$ cat config.mk
export PLATFORM = asap7
export DESIGN_NAME = timekeeper_ctrl
export DESIGN_NICKNAME = d
export VERILOG_FILES = /design/src/rtl/timekeeper_pkg.sv /design/src/rtl/timekeeper_ctrl_alarm_fsm.sv /design/src/rtl/timekeeper_ctrl.sv
export SDC_FILE = /design/constraint.sdc
export NUM_CORES = 1
export LEC_CHECK = 0
export BUFFER_PORTS_ARGS = -buffer_cell BUFx2_ASAP7_75t_R
export CAP_MARGIN = 30
export CORE_ASPECT_RATIO = 1.2
export CORE_MARGIN = 1.5
export CORE_UTILIZATION = 62
export CORNER = BC
export CTS_CLUSTER_DIAMETER = 10
export DETAILED_ROUTE_END_ITERATION = 10
export GPL_ROUTABILITY_DRIVEN = 0
export HOLD_SLACK_MARGIN = 12.0
export PLACE_DENSITY = 0.95
export RECOVER_POWER = 100
export SYNTH_ARGS = -nofsm -noshare
export SYNTH_HDL_FRONTEND = slang
export SYNTH_SLANG_ARGS = --single-unit
$ cat constraint.sdc
# times in ps, capacitances in fF
create_clock -name video_clk -period 330 [get_ports video_clk]
set_clock_uncertainty 5 [all_clocks]
set_input_delay 66 -clock video_clk [delete_from_list [all_inputs] [get_ports video_clk]]
set_output_delay 66 -clock video_clk [all_outputs]
set_load 5 [all_outputs]
$ cat src/rtl/timekeeper_pkg.sv
`default_nettype none
// +----------------------------------------------------------------------+
// | Module      : timekeeper_pkg                                         |
// | Description : Shared types, field limits, request indices and wrap   |
// |               helpers for the VGA clock timekeeping controller.      |
// | Revision    : 1.0 - initial release                                  |
// +----------------------------------------------------------------------+
package timekeeper_pkg;

    typedef enum logic [1:0] {
        DISARMED = 2'd0,
        ARMED    = 2'd1,
        RINGING  = 2'd2,
        DONE     = 2'd3
    } alarm_state_t;

    localparam logic [5:0] SEC_MAX    = 6'd59;
    localparam logic [5:0] MIN_MAX    = 6'd59;
    localparam logic [3:0] HRS_MAX    = 4'd11;
    localparam logic [5:0] AL_STEP    = 6'd10;
    // Last reachable alarm-minute value; the next step carries into hours.
    localparam logic [5:0] AL_MIN_MAX = 6'd50;

    // Pending-request bit positions; a lower index wins arbitration.
    localparam int PEND_W    = 5;
    localparam int PEND_TICK = 0;
    localparam int PEND_SEC  = 1;
    localparam int PEND_MIN  = 2;
    localparam int PEND_HRS  = 3;
    localparam int PEND_AL   = 4;

    function automatic logic [5:0] wrap_inc6(input logic [5:0] v, input logic [5:0] max);
        return (v == max) ? 6'd0 : v + 6'd1;
    endfunction

    function automatic logic [3:0] wrap_inc4(input logic [3:0] v, input logic [3:0] max);
        return (v == max) ? 4'd0 : v + 4'd1;
    endfunction

endpackage
`default_nettype wire

$ cat src/rtl/timekeeper_ctrl_alarm_fsm.sv
`default_nettype none
// +----------------------------------------------------------------------+
// | Module      : alarm_fsm                                              |
// | Description : Alarm state machine with ring-duration counter.        |
// |   video_clk, reset : clock, synchronous active-high reset            |
// |   toggle           : al_toggle button pulse                          |
// |   match            : registered time equals alarm time (hh:mm)       |
// |   tick_serviced    : a 1 Hz tick is committed this cycle             |
// |   al_on, alarm     : registered armed / ringing indicators           |
// | Revision    : 1.0 - initial release                                  |
// +----------------------------------------------------------------------+
module alarm_fsm
    import timekeeper_pkg::*;
#(
    parameter int RING_SECONDS = 60
) (
    input  logic video_clk,
    input  logic reset,
    input  logic toggle,
    input  logic match,
    input  logic tick_serviced,
    output logic al_on,
    output logic alarm
);

    localparam logic [5:0] RING_LAST = 6'(RING_SECONDS);

    alarm_state_t state_q, state_d;
    logic [5:0]   ring_q, ring_d;
    logic         al_on_q, alarm_q;

    always_comb begin
        state_d = state_q;
        ring_d  = ring_q;
        if (toggle) begin
            // Toggle overrides every other transition in the same cycle.
            state_d = (state_q == DISARMED) ? ARMED : DISARMED;
        end else begin
            case (state_q)
                ARMED: begin
                    if (match) begin
                        state_d = RINGING;
                        ring_d  = 6'd0;
                    end
                end
                RINGING: begin
                    if (tick_serviced) begin
                        if (ring_q + 6'd1 == RING_LAST) begin
                            state_d = DONE;
                            ring_d  = 6'd0;
                        end else begin
                            ring_d = ring_q + 6'd1;
                        end
                    end
                end
                DONE: begin
                    // Wait for the matched minute to pass before re-arming.
                    if (!match) begin
                        state_d = ARMED;
                    end
                end
                default: ;
            endcase
        end
    end

    // Outputs decode the next state so they change on the same edge as the state.
    always_ff @(posedge video_clk) begin
        if (reset) begin
            state_q <= DISARMED;
            ring_q  <= 6'd0;
            al_on_q <= 1'b0;
            alarm_q <= 1'b0;
        end else begin
            state_q <= state_d;
            ring_q  <= ring_d;
            al_on_q <= (state_d != DISARMED);
            alarm_q <= (state_d == RINGING);
        end
    end

    assign al_on = al_on_q;
    assign alarm = alarm_q;

endmodule
`default_nettype wire

$ cat src/rtl/timekeeper_ctrl.sv
`default_nettype none
// +----------------------------------------------------------------------+
// | Module      : timekeeper_ctrl                                        |
// | Description : Time / alarm-time registers, request queue, fixed-     |
// |               priority arbiter and shared incrementer.               |
// |   video_clk, reset        : clock, synchronous active-high reset     |
// |   tick_1hz                : one-cycle pulse per second               |
// |   sec/min/hrs/al_adj      : debounced increment button pulses        |
// |   al_toggle               : arm / disarm / silence button pulse      |
// |   seconds,minutes,hours   : current time                             |
// |   al_minutes, al_hours    : alarm time                               |
// |   al_on, alarm            : armed / ringing                          |
// |   dropped                 : sticky, a request hit a pending source   |
// | Revision    : 1.0 - initial release                                  |
// +----------------------------------------------------------------------+
module timekeeper_ctrl
    import timekeeper_pkg::*;
#(
    parameter int RING_SECONDS = 60
) (
    input  logic       video_clk,
    input  logic       reset,
    input  logic       tick_1hz,
    input  logic       sec_adj,
    input  logic       min_adj,
    input  logic       hrs_adj,
    input  logic       al_adj,
    input  logic       al_toggle,
    output logic [5:0] seconds,
    output logic [5:0] minutes,
    output logic [3:0] hours,
    output logic [5:0] al_minutes,
    output logic [3:0] al_hours,
    output logic       al_on,
    output logic       alarm,
    output logic       dropped
);

    logic [PEND_W-1:0] pend_q, pend_d;
    logic [PEND_W-1:0] req, grant;
    logic [5:0]        seconds_q, seconds_d, minutes_q, minutes_d;
    logic [3:0]        hours_q, hours_d;
    logic [5:0]        al_minutes_q, al_minutes_d;
    logic [3:0]        al_hours_q, al_hours_d;
    logic              dropped_q, dropped_d;
    logic              match;

    always_comb begin
        req            = '0;
        req[PEND_TICK] = tick_1hz;
        req[PEND_SEC]  = sec_adj;
        req[PEND_MIN]  = min_adj;
        req[PEND_HRS]  = hrs_adj;
        req[PEND_AL]   = al_adj;

        // Isolate the lowest set pending bit (highest priority).
        grant = pend_q & (~pend_q + 5'd1);

        // A new pulse on the serviced bit re-sets it rather than being lost.
        pend_d    = (pend_q & ~grant) | req;
        dropped_d = dropped_q | (|(req & pend_q & ~grant));

        seconds_d    = seconds_q;
        minutes_d    = minutes_q;
        hours_d      = hours_q;
        al_minutes_d = al_minutes_q;
        al_hours_d   = al_hours_q;

        if (grant[PEND_TICK]) begin
            seconds_d = wrap_inc6(seconds_q, SEC_MAX);
            if (seconds_q == SEC_MAX) begin
                minutes_d = wrap_inc6(minutes_q, MIN_MAX);
                if (minutes_q == MIN_MAX) begin
                    hours_d = wrap_inc4(hours_q, HRS_MAX);
                end
            end
        end else if (grant[PEND_SEC]) begin
            seconds_d = wrap_inc6(seconds_q, SEC_MAX);
        end else if (grant[PEND_MIN]) begin
            minutes_d = wrap_inc6(minutes_q, MIN_MAX);
        end else if (grant[PEND_HRS]) begin
            hours_d = wrap_inc4(hours_q, HRS_MAX);
        end else if (grant[PEND_AL]) begin
            if (al_minutes_q == AL_MIN_MAX) begin
                al_minutes_d = 6'd0;
                al_hours_d   = wrap_inc4(al_hours_q, HRS_MAX);
            end else begin
                al_minutes_d = al_minutes_q + AL_STEP;
            end
        end
    end

    always_ff @(posedge video_clk) begin
        if (reset) begin
            pend_q       <= '0;
            dropped_q    <= 1'b0;
            seconds_q    <= 6'd0;
            minutes_q    <= 6'd0;
            hours_q      <= 4'd0;
            al_minutes_q <= 6'd0;
            al_hours_q   <= 4'd0;
        end else begin
            pend_q       <= pend_d;
            dropped_q    <= dropped_d;
            seconds_q    <= seconds_d;
            minutes_q    <= minutes_d;
            hours_q      <= hours_d;
            al_minutes_q <= al_minutes_d;
            al_hours_q   <= al_hours_d;
        end
    end

    // Seconds are ignored so the whole matched minute counts as a hit.
    assign match = (hours_q == al_hours_q) && (minutes_q == al_minutes_q);

    alarm_fsm #(
        .RING_SECONDS (RING_SECONDS)
    ) u_alarm_fsm (
        .video_clk     (video_clk),
        .reset         (reset),
        .toggle        (al_toggle),
        .match         (match),
        .tick_serviced (grant[PEND_TICK]),
        .al_on         (al_on),
        .alarm         (alarm)
    );

    assign seconds    = seconds_q;
    assign minutes    = minutes_q;
    assign hours      = hours_q;
    assign al_minutes = al_minutes_q;
    assign al_hours   = al_hours_q;
    assign dropped    = dropped_q;

endmodule
`default_nettype wire

==> impl_metrics.tcl, run 1 <==
set metrics [dict create \
    grt_pass1_vias 2128 \
    cp_cell_sequence "NAND3x2, OR3x1, OR2x2, OR5x1, OR3x1, AOI21x1" \
    peakVddDrop_v 0.002700 \
    cts_max_level 2 \
    m2Wirelength_um 188 \
    clk_pin_slew_ps 29 \
    grt_remaining_overflow 0 \
    dpl_worst_slack_ps 96.94 \
    synth-seq-cells 41 \
    ys_warn_count 1 \
    synth.top_cells.by_area "DFFHQNx1 (37%), INVx1 (5.6%), AO21x1 (5.2%)" \
    timing.rr.end "al_hours[2]" \
    synth_cell_types 35 \
    ys.flop_type "DFFHQNx1" \
    hold_violations 0 \
    port_buffers 35 \
    wirelength_um 549 \
    postLayoutCellArea_um2 36.28 \
    timing.final.crit_period_ps 242.8 \
    reg2reg_slack_ps 87 \
    hpwl_um 439.8 \
    rsz0062_at_grt "false" \
    syn-cell-area_um2 31.93 \
    grt_start_max_net_pins 24 \
    finalPower_mw 0.3955 \
    wl_m4_um 53 \
    critPathMostFrequentCell "OR3x1" \
    endpoint "al_hours[2]" \
    top_level_ports 37 \
    synth_top_cell_area_share_pct 37.44 \
    row_count 28 \
    fillers 244 \
    run_status "finished clean" \
    drive_gt1_share_pct 34.13 \
    die_x_um 9.551 \
    setup_ws_ps 87.20 \
    period_share_pct 73.58 \
    fmax_mhz 4119 \
    leakagePower_nw 22.87 \
    cts.repair.resized 0 \
    grt_usage_pct 6.689 \
    tightest_slew_ps 74.91 \
    syn_area_per_cell_um2 0.1238 \
    holdBufCountCts 0 \
    clock_latency_ps 41 \
    worstSetupPathType "reg2reg" \
    rr_worst_depth 6 \
    synth_common_cells "DFFHQNx1 (41), INVx1 (41), AO21x1 (19)" \
    setup_viol 0 \
    critPathLaunch "pend_q[0]" \
    slowest_stage "DFFHQNx1" \
    root_buffer "BUFx2" \
    cts.sinks 41 \
    cts_made_buffers 5 \
    antenna_cells 0 \
    min_path_type "in2reg" \
    first_pass_iters 4 \
    syn_inst 258 \
    antenna_left 0 \
    post-route-drc-count 0 \
    relSlewSlack_pct 76.59 \
    fin_setup_tns_ps 0 \
    cts_tree "built" \
    grt_pass1_wl_um 906 \
    finalNetCount 300 \
    crit_path_start_kind "register" \
    die-area_um2 103.7 \
    initial_core_util_pct 64.64 \
    syn2layout_area_growth_pct 13.61 \
    vias 2189 \
    drt_iter0_markers 35 \
    m3_length_um 283 \
    cp_slowest_stage_delay_ps 72 \
    path_max_fanout 10 \
    timing.rr.start "pend_q[0]" \
    wire_per_inst_um 1.573 \
    synthArstFlopShare_pct 0 \
    clk_path_buf_depth 2 \
    powerDensity_nw_per_um2 10900 \
    final_max_slew_viol_count 0 \
    crit_required_ps 354 \
    fp.dieH_um 10.86 \
    syn_nets 266 \
    critPathArrivalTime_ps 267 \
    worstSetupEndpointType "register" \
    drv_cap 0 \
    via_per_inst 6.272 \
    coreArea_um2 49.40 \
    place_area_um2 35.33 \
    postCtsSetupBuffers 0 \
    whs_ps 29.48 \
    yosys.area.top_type "DFFHQNx1" \
    yosysSeqAreaShare_pct 37.44 \
]
report_power, final:
| part | switching [mW] | internal (mW) | leakage [nW] |
|---|---|---|---|
| combinational | 0.0285 | 0.0280 | 15.4 |
| clock | 0.0658 | 0.0698 | 0.810 |
| sequential | 0.00922 | 0.194 | 6.71 |
| total | 0.104 | 0.292 | 22.9 |
sequential cells by signal (all words and copies together) (netlist names):
register	cells
al_hours	4
u_alarm_fsm.al_on	1
pend_q	5
u_alarm_fsm.state_q	2
u_alarm_fsm.ring_q	6
u_alarm_fsm.alarm	1
hours	4
al_minutes	5
minutes	6
dropped	1
seconds	6
metrics by stage:
| step | utilization (%) | std cells |
|---|---|---|
| after detailed placement | 71.52 | 341 |
| after global placement | 71.52 | 341 |
| final | 73.44 | 349 |
| after CTS | 73.52 | 349 |
| after floorplan | - | 258 |
| after global routing | 73.44 | 349 |
how the worst min path moves through the flow:
stage | from | to | slack [ps] | depth (start not counted)
4_1_cts | tick_1hz | pend_q[0] | 29 | 2
5_1_grt | tick_1hz | pend_q[0] | 27 | 2
2_1_floorplan | u_alarm_fsm.ring_q[4] | u_alarm_fsm.ring_q[4] | 42 | 1
6_report | tick_1hz | pend_q[0] | 29 | 2
3_5_place_dp | al_hours[2] | al_hours[3] | 44 | 2
3_3_place_gp | u_alarm_fsm.ring_q[4] | u_alarm_fsm.ring_q[4] | 43 | 1
cell families (layout without fill, tap and decap cells):
group                  Yosys count  after routing  synth area share, %
XOR/XNOR                        14             14                7.123
other                            1              1               0.1370
buffers and inverters           51             86                8.539
flip-flops                      41             41                37.44
AO/OA/AOI/OAI                   48             48                16.03
AND/OR/NAND/NOR                103            103                30.73
cells in the final DEF, fill, tap and decap left out, types with 2 or more instances in the layout:
cell type / Yosys / layout
DFFHQNx1: 41 / 41
OR3x1: 11 / 12
AND4x1: 2 / 2
OAI21x1: 4 / 4
OR5x1: 6 / 6
BUFx2: 6 / 41
OA211x2: 2 / 2
AO22x1: 2 / 2
INVx1: 41 / 42
OR4x1: 6 / 6
AND3x1: 15 / 15
AO32x1: 2 / 2
AOI21x1: 3 / 3
OA21x2: 12 / 12
NOR2x1: 17 / 17
AO21x1: 19 / 19
XNOR2x2: 8 / 8
NAND2x1: 13 / 13
OR2x2: 7 / 7
NOR3x1: 3 / 3
AND5x1: 2 / 2
XOR2x2: 4 / 4
AND2x2: 18 / 18
per-layer routing:
layer	track usage (%)	vias up	share of wire, %
M5	2.722	0	4.0
M3	14.26	111	52
M2	12.44	1135	34
M4	2.959	25	9.7
M1	-	918	-
M7	0	-	0
M6	0	0	0
critical path, delay by kind of cell (launching register included):
family	cells	cell delay (ps)
compound gates	1	9
flops	1	72
simple gates	5	144
cell type report:
type                       instances  area, um^2  share of cell area (%)
clock buffer                       7      0.9185                   2.532
clock inverter                     1     0.07290                  0.2010
inverter                          42       1.837                   5.064
multi-input combinational        165       17.19                   47.39
sequential                        41       11.96                   32.96
tap                               56       1.633                   4.502
tie                                1     0.04374                  0.1206
timing repair buffer              36       2.624                   7.235
No activity file was read; power rests on OpenSTA's default activity.
==> run 2, diff against run 1 <==
--- a/config.mk
+++ b/config.mk
@@ -9,13 +9,13 @@
 export CAP_MARGIN = 30
 export CORE_ASPECT_RATIO = 1.2
 export CORE_MARGIN = 1.5
-export CORE_UTILIZATION = 62
+export CORE_UTILIZATION = 57
 export CORNER = BC
 export CTS_CLUSTER_DIAMETER = 10
 export DETAILED_ROUTE_END_ITERATION = 10
 export GPL_ROUTABILITY_DRIVEN = 0
 export HOLD_SLACK_MARGIN = 12.0
-export PLACE_DENSITY = 0.95
+export PLACE_DENSITY = 0.89
 export RECOVER_POWER = 100
 export SYNTH_ARGS = -nofsm -noshare
 export SYNTH_HDL_FRONTEND = slang
==> constraint.sdc (replaced) <==
# times in ps, capacitances in fF
create_clock -name video_clk -period 250 [get_ports video_clk]
set_clock_uncertainty 5 [all_clocks]
set_input_delay 50 -clock video_clk [delete_from_list [all_inputs] [get_ports video_clk]]
set_output_delay 50 -clock video_clk [all_outputs]
set_load 5 [all_outputs]
==> run 2 against run 1 <==
Compared with the run above:
- fmax grew 6.3%
- first-iteration DRC count is the same
- total power grew 17%
- critical path depth is the same
- register-to-register slack lost 66 ps
- clock power shrank 13%
- critical endpoint unchanged
- highest routed layer unchanged
==> impl_metrics.tcl, run 2 (same netlist as run 1, synthesis figures left out) <==
set metrics [dict create \
    post-route-drc-count 0 \
    timing.final.crit_period_ps 228.4 \
    period_share_pct 91.37 \
    die_x_um 9.832 \
    antenna_left 0 \
    drt_iter0_markers 35 \
    holdBufCountCts 0 \
    grt_pass1_wl_um 913 \
    cts_tree "built" \
    hpwl_um 437.2 \
    combPwrFrac_pct 16.6 \
    layout_commonest_cell "BUFx2" \
    hold_start "tick_1hz" \
    crit_path_start_kind "register" \
    fmax_mhz 4378 \
    via_per_inst 6.273 \
    setup_viol 0 \
    top_level_ports 37 \
    reg2reg_slack_ps 22 \
    post-route-util_pct 67.65 \
    timing.rr.end "al_hours[2]" \
    worstSetupEndpointType "register" \
    holdPathStages 2 \
    die-area_um2 110.1 \
    clock_latency_ps 39 \
    timing.rr.start "pend_q[0]" \
    hold_violations 0 \
    p_clk_share_pct 25.5 \
    leakagePower_nw 22.53 \
    root_buffer "BUFx2" \
    cts.repair.resized 0 \
    p_sw_mw 0.1261 \
    grt_start_max_net_pins 24 \
    clk_path_buf_depth 2 \
    syn2layout_area_growth_pct 12.88 \
    worstSetupPathType "reg2reg" \
    wirelength_um 549 \
    crit_required_ps 273 \
    port_buffers 35 \
    postCtsSetupBuffers 0 \
    vias 2208 \
    switching_share_pct 27.32 \
    cts_max_level 2 \
    fp.dieH_um 11.20 \
    grt_usage_pct 6.276 \
    peakVddDrop_v 0.002566 \
    relSlewSlack_pct 80.59 \
    run_status "finished clean" \
    p_int_mw 0.3354 \
    final_cell_mix "BUFx2 (44), INVx1 (42), DFFHQNx1 (41)" \
    drive_gt1_share_pct 34.35 \
    clk_pin_slew_ps 25 \
    seq_power_share_pct 57.9 \
    grt_remaining_overflow 0 \
    first_pass_iters 4 \
    fin_setup_tns_ps 0 \
    antenna_cells 0 \
    place_area_um2 35.56 \
    rsz0062_at_grt "false" \
    critPathArrivalTime_ps 251 \
    coreArea_um2 53.28 \
    finalNetCount 302 \
    initial_core_util_pct 59.93 \
    path_max_fanout 7 \
    fillers 290 \
    final_max_slew_viol_count 0 \
    rr_worst_depth 6 \
    row_count 29 \
    grt_pass1_vias 2178 \
    wire_per_inst_um 1.560 \
    min_path_type "in2reg" \
    cts_made_buffers 5 \
    postLayoutCellArea_um2 36.04 \
    hold_end "pend_q[0]" \
    powerDensity_nw_per_um2 12800 \
    drv_cap 0 \
    tightest_slew_ps 62.10 \
    cts.sinks 41 \
]
-- run 2: cell count changes in the layout (fill, tap and decap cells not counted), sizes merged --
cell  before  now
BUF       43   45
INV       43   42
-- run 2: layout make-up --
cell class,count,area (um^2),area share [%]
Sequential cell,41,11.96,33.17
Tap cell,58,1.691,4.693
Clock buffer,7,0.5540,1.537
Multi-Input combinational cell,165,17.19,47.69
Tie cell,1,0.04374,0.1214
Inverter,42,1.837,5.097
Timing Repair Buffer,38,2.770,7.686
-- run 2: power groups by stage --
stage	sequential (mW)	combinational, mW	clock, mW
after global routing	0.268	0.0797	0.127
after CTS	0.267	0.0776	0.120
final	0.267	0.0765	0.118
after detailed placement	0.277	0.0774	0
after global placement	0.277	0.0769	0
after floorplan	0.273	0.0696	0
-- run 2: routing by layer --
metal  vias to the layer above  GRT usage (%)  wire, um
M5                           0          2.326        24
M3                         105          13.50       279
M2                        1153          11.53       193
M6                           0              0         0
M7                           -              0         0
M1                         922              -         -
M4                          28          3.091        51
-- run 2: stage by stage --
stage | power (mW) | instances | hold WS, ps | setup WS, ps
after floorplan | 0.3424 | 258 | 41.77 | 30.74
after CTS | 0.4646 | 352 | 15.28 | 24.19
final | 0.4614 | 352 | 16.14 | 21.56
after detailed placement | 0.3545 | 345 | 43.22 | 26.14
after global routing | 0.4745 | 352 | 13.58 | 13.57
after global placement | 0.3540 | 345 | 43.49 | 29.72
-- run 2: worst max path at each step --
stage	start	end	slack, ps	depth (start not counted)
after CTS	pend_q[0]	al_hours[2]	24	6
after floorplan	seconds[2]	minutes[5]	31	6
after global placement	seconds[4]	minutes[5]	30	6
after detailed placement	seconds[4]	minutes[5]	26	6
after global routing	pend_q[0]	al_hours[2]	14	6
final	pend_q[0]	al_hours[2]	22	6
-- run 2: worst max-delay path, cell delays in order (launching register included) --
cell and delay (ps):
DFFHQNx1 61, NAND3x2 14, OR3x1 33, OR2x2 24, OR5x1 45, OR3x1 26
AOI21x1 8
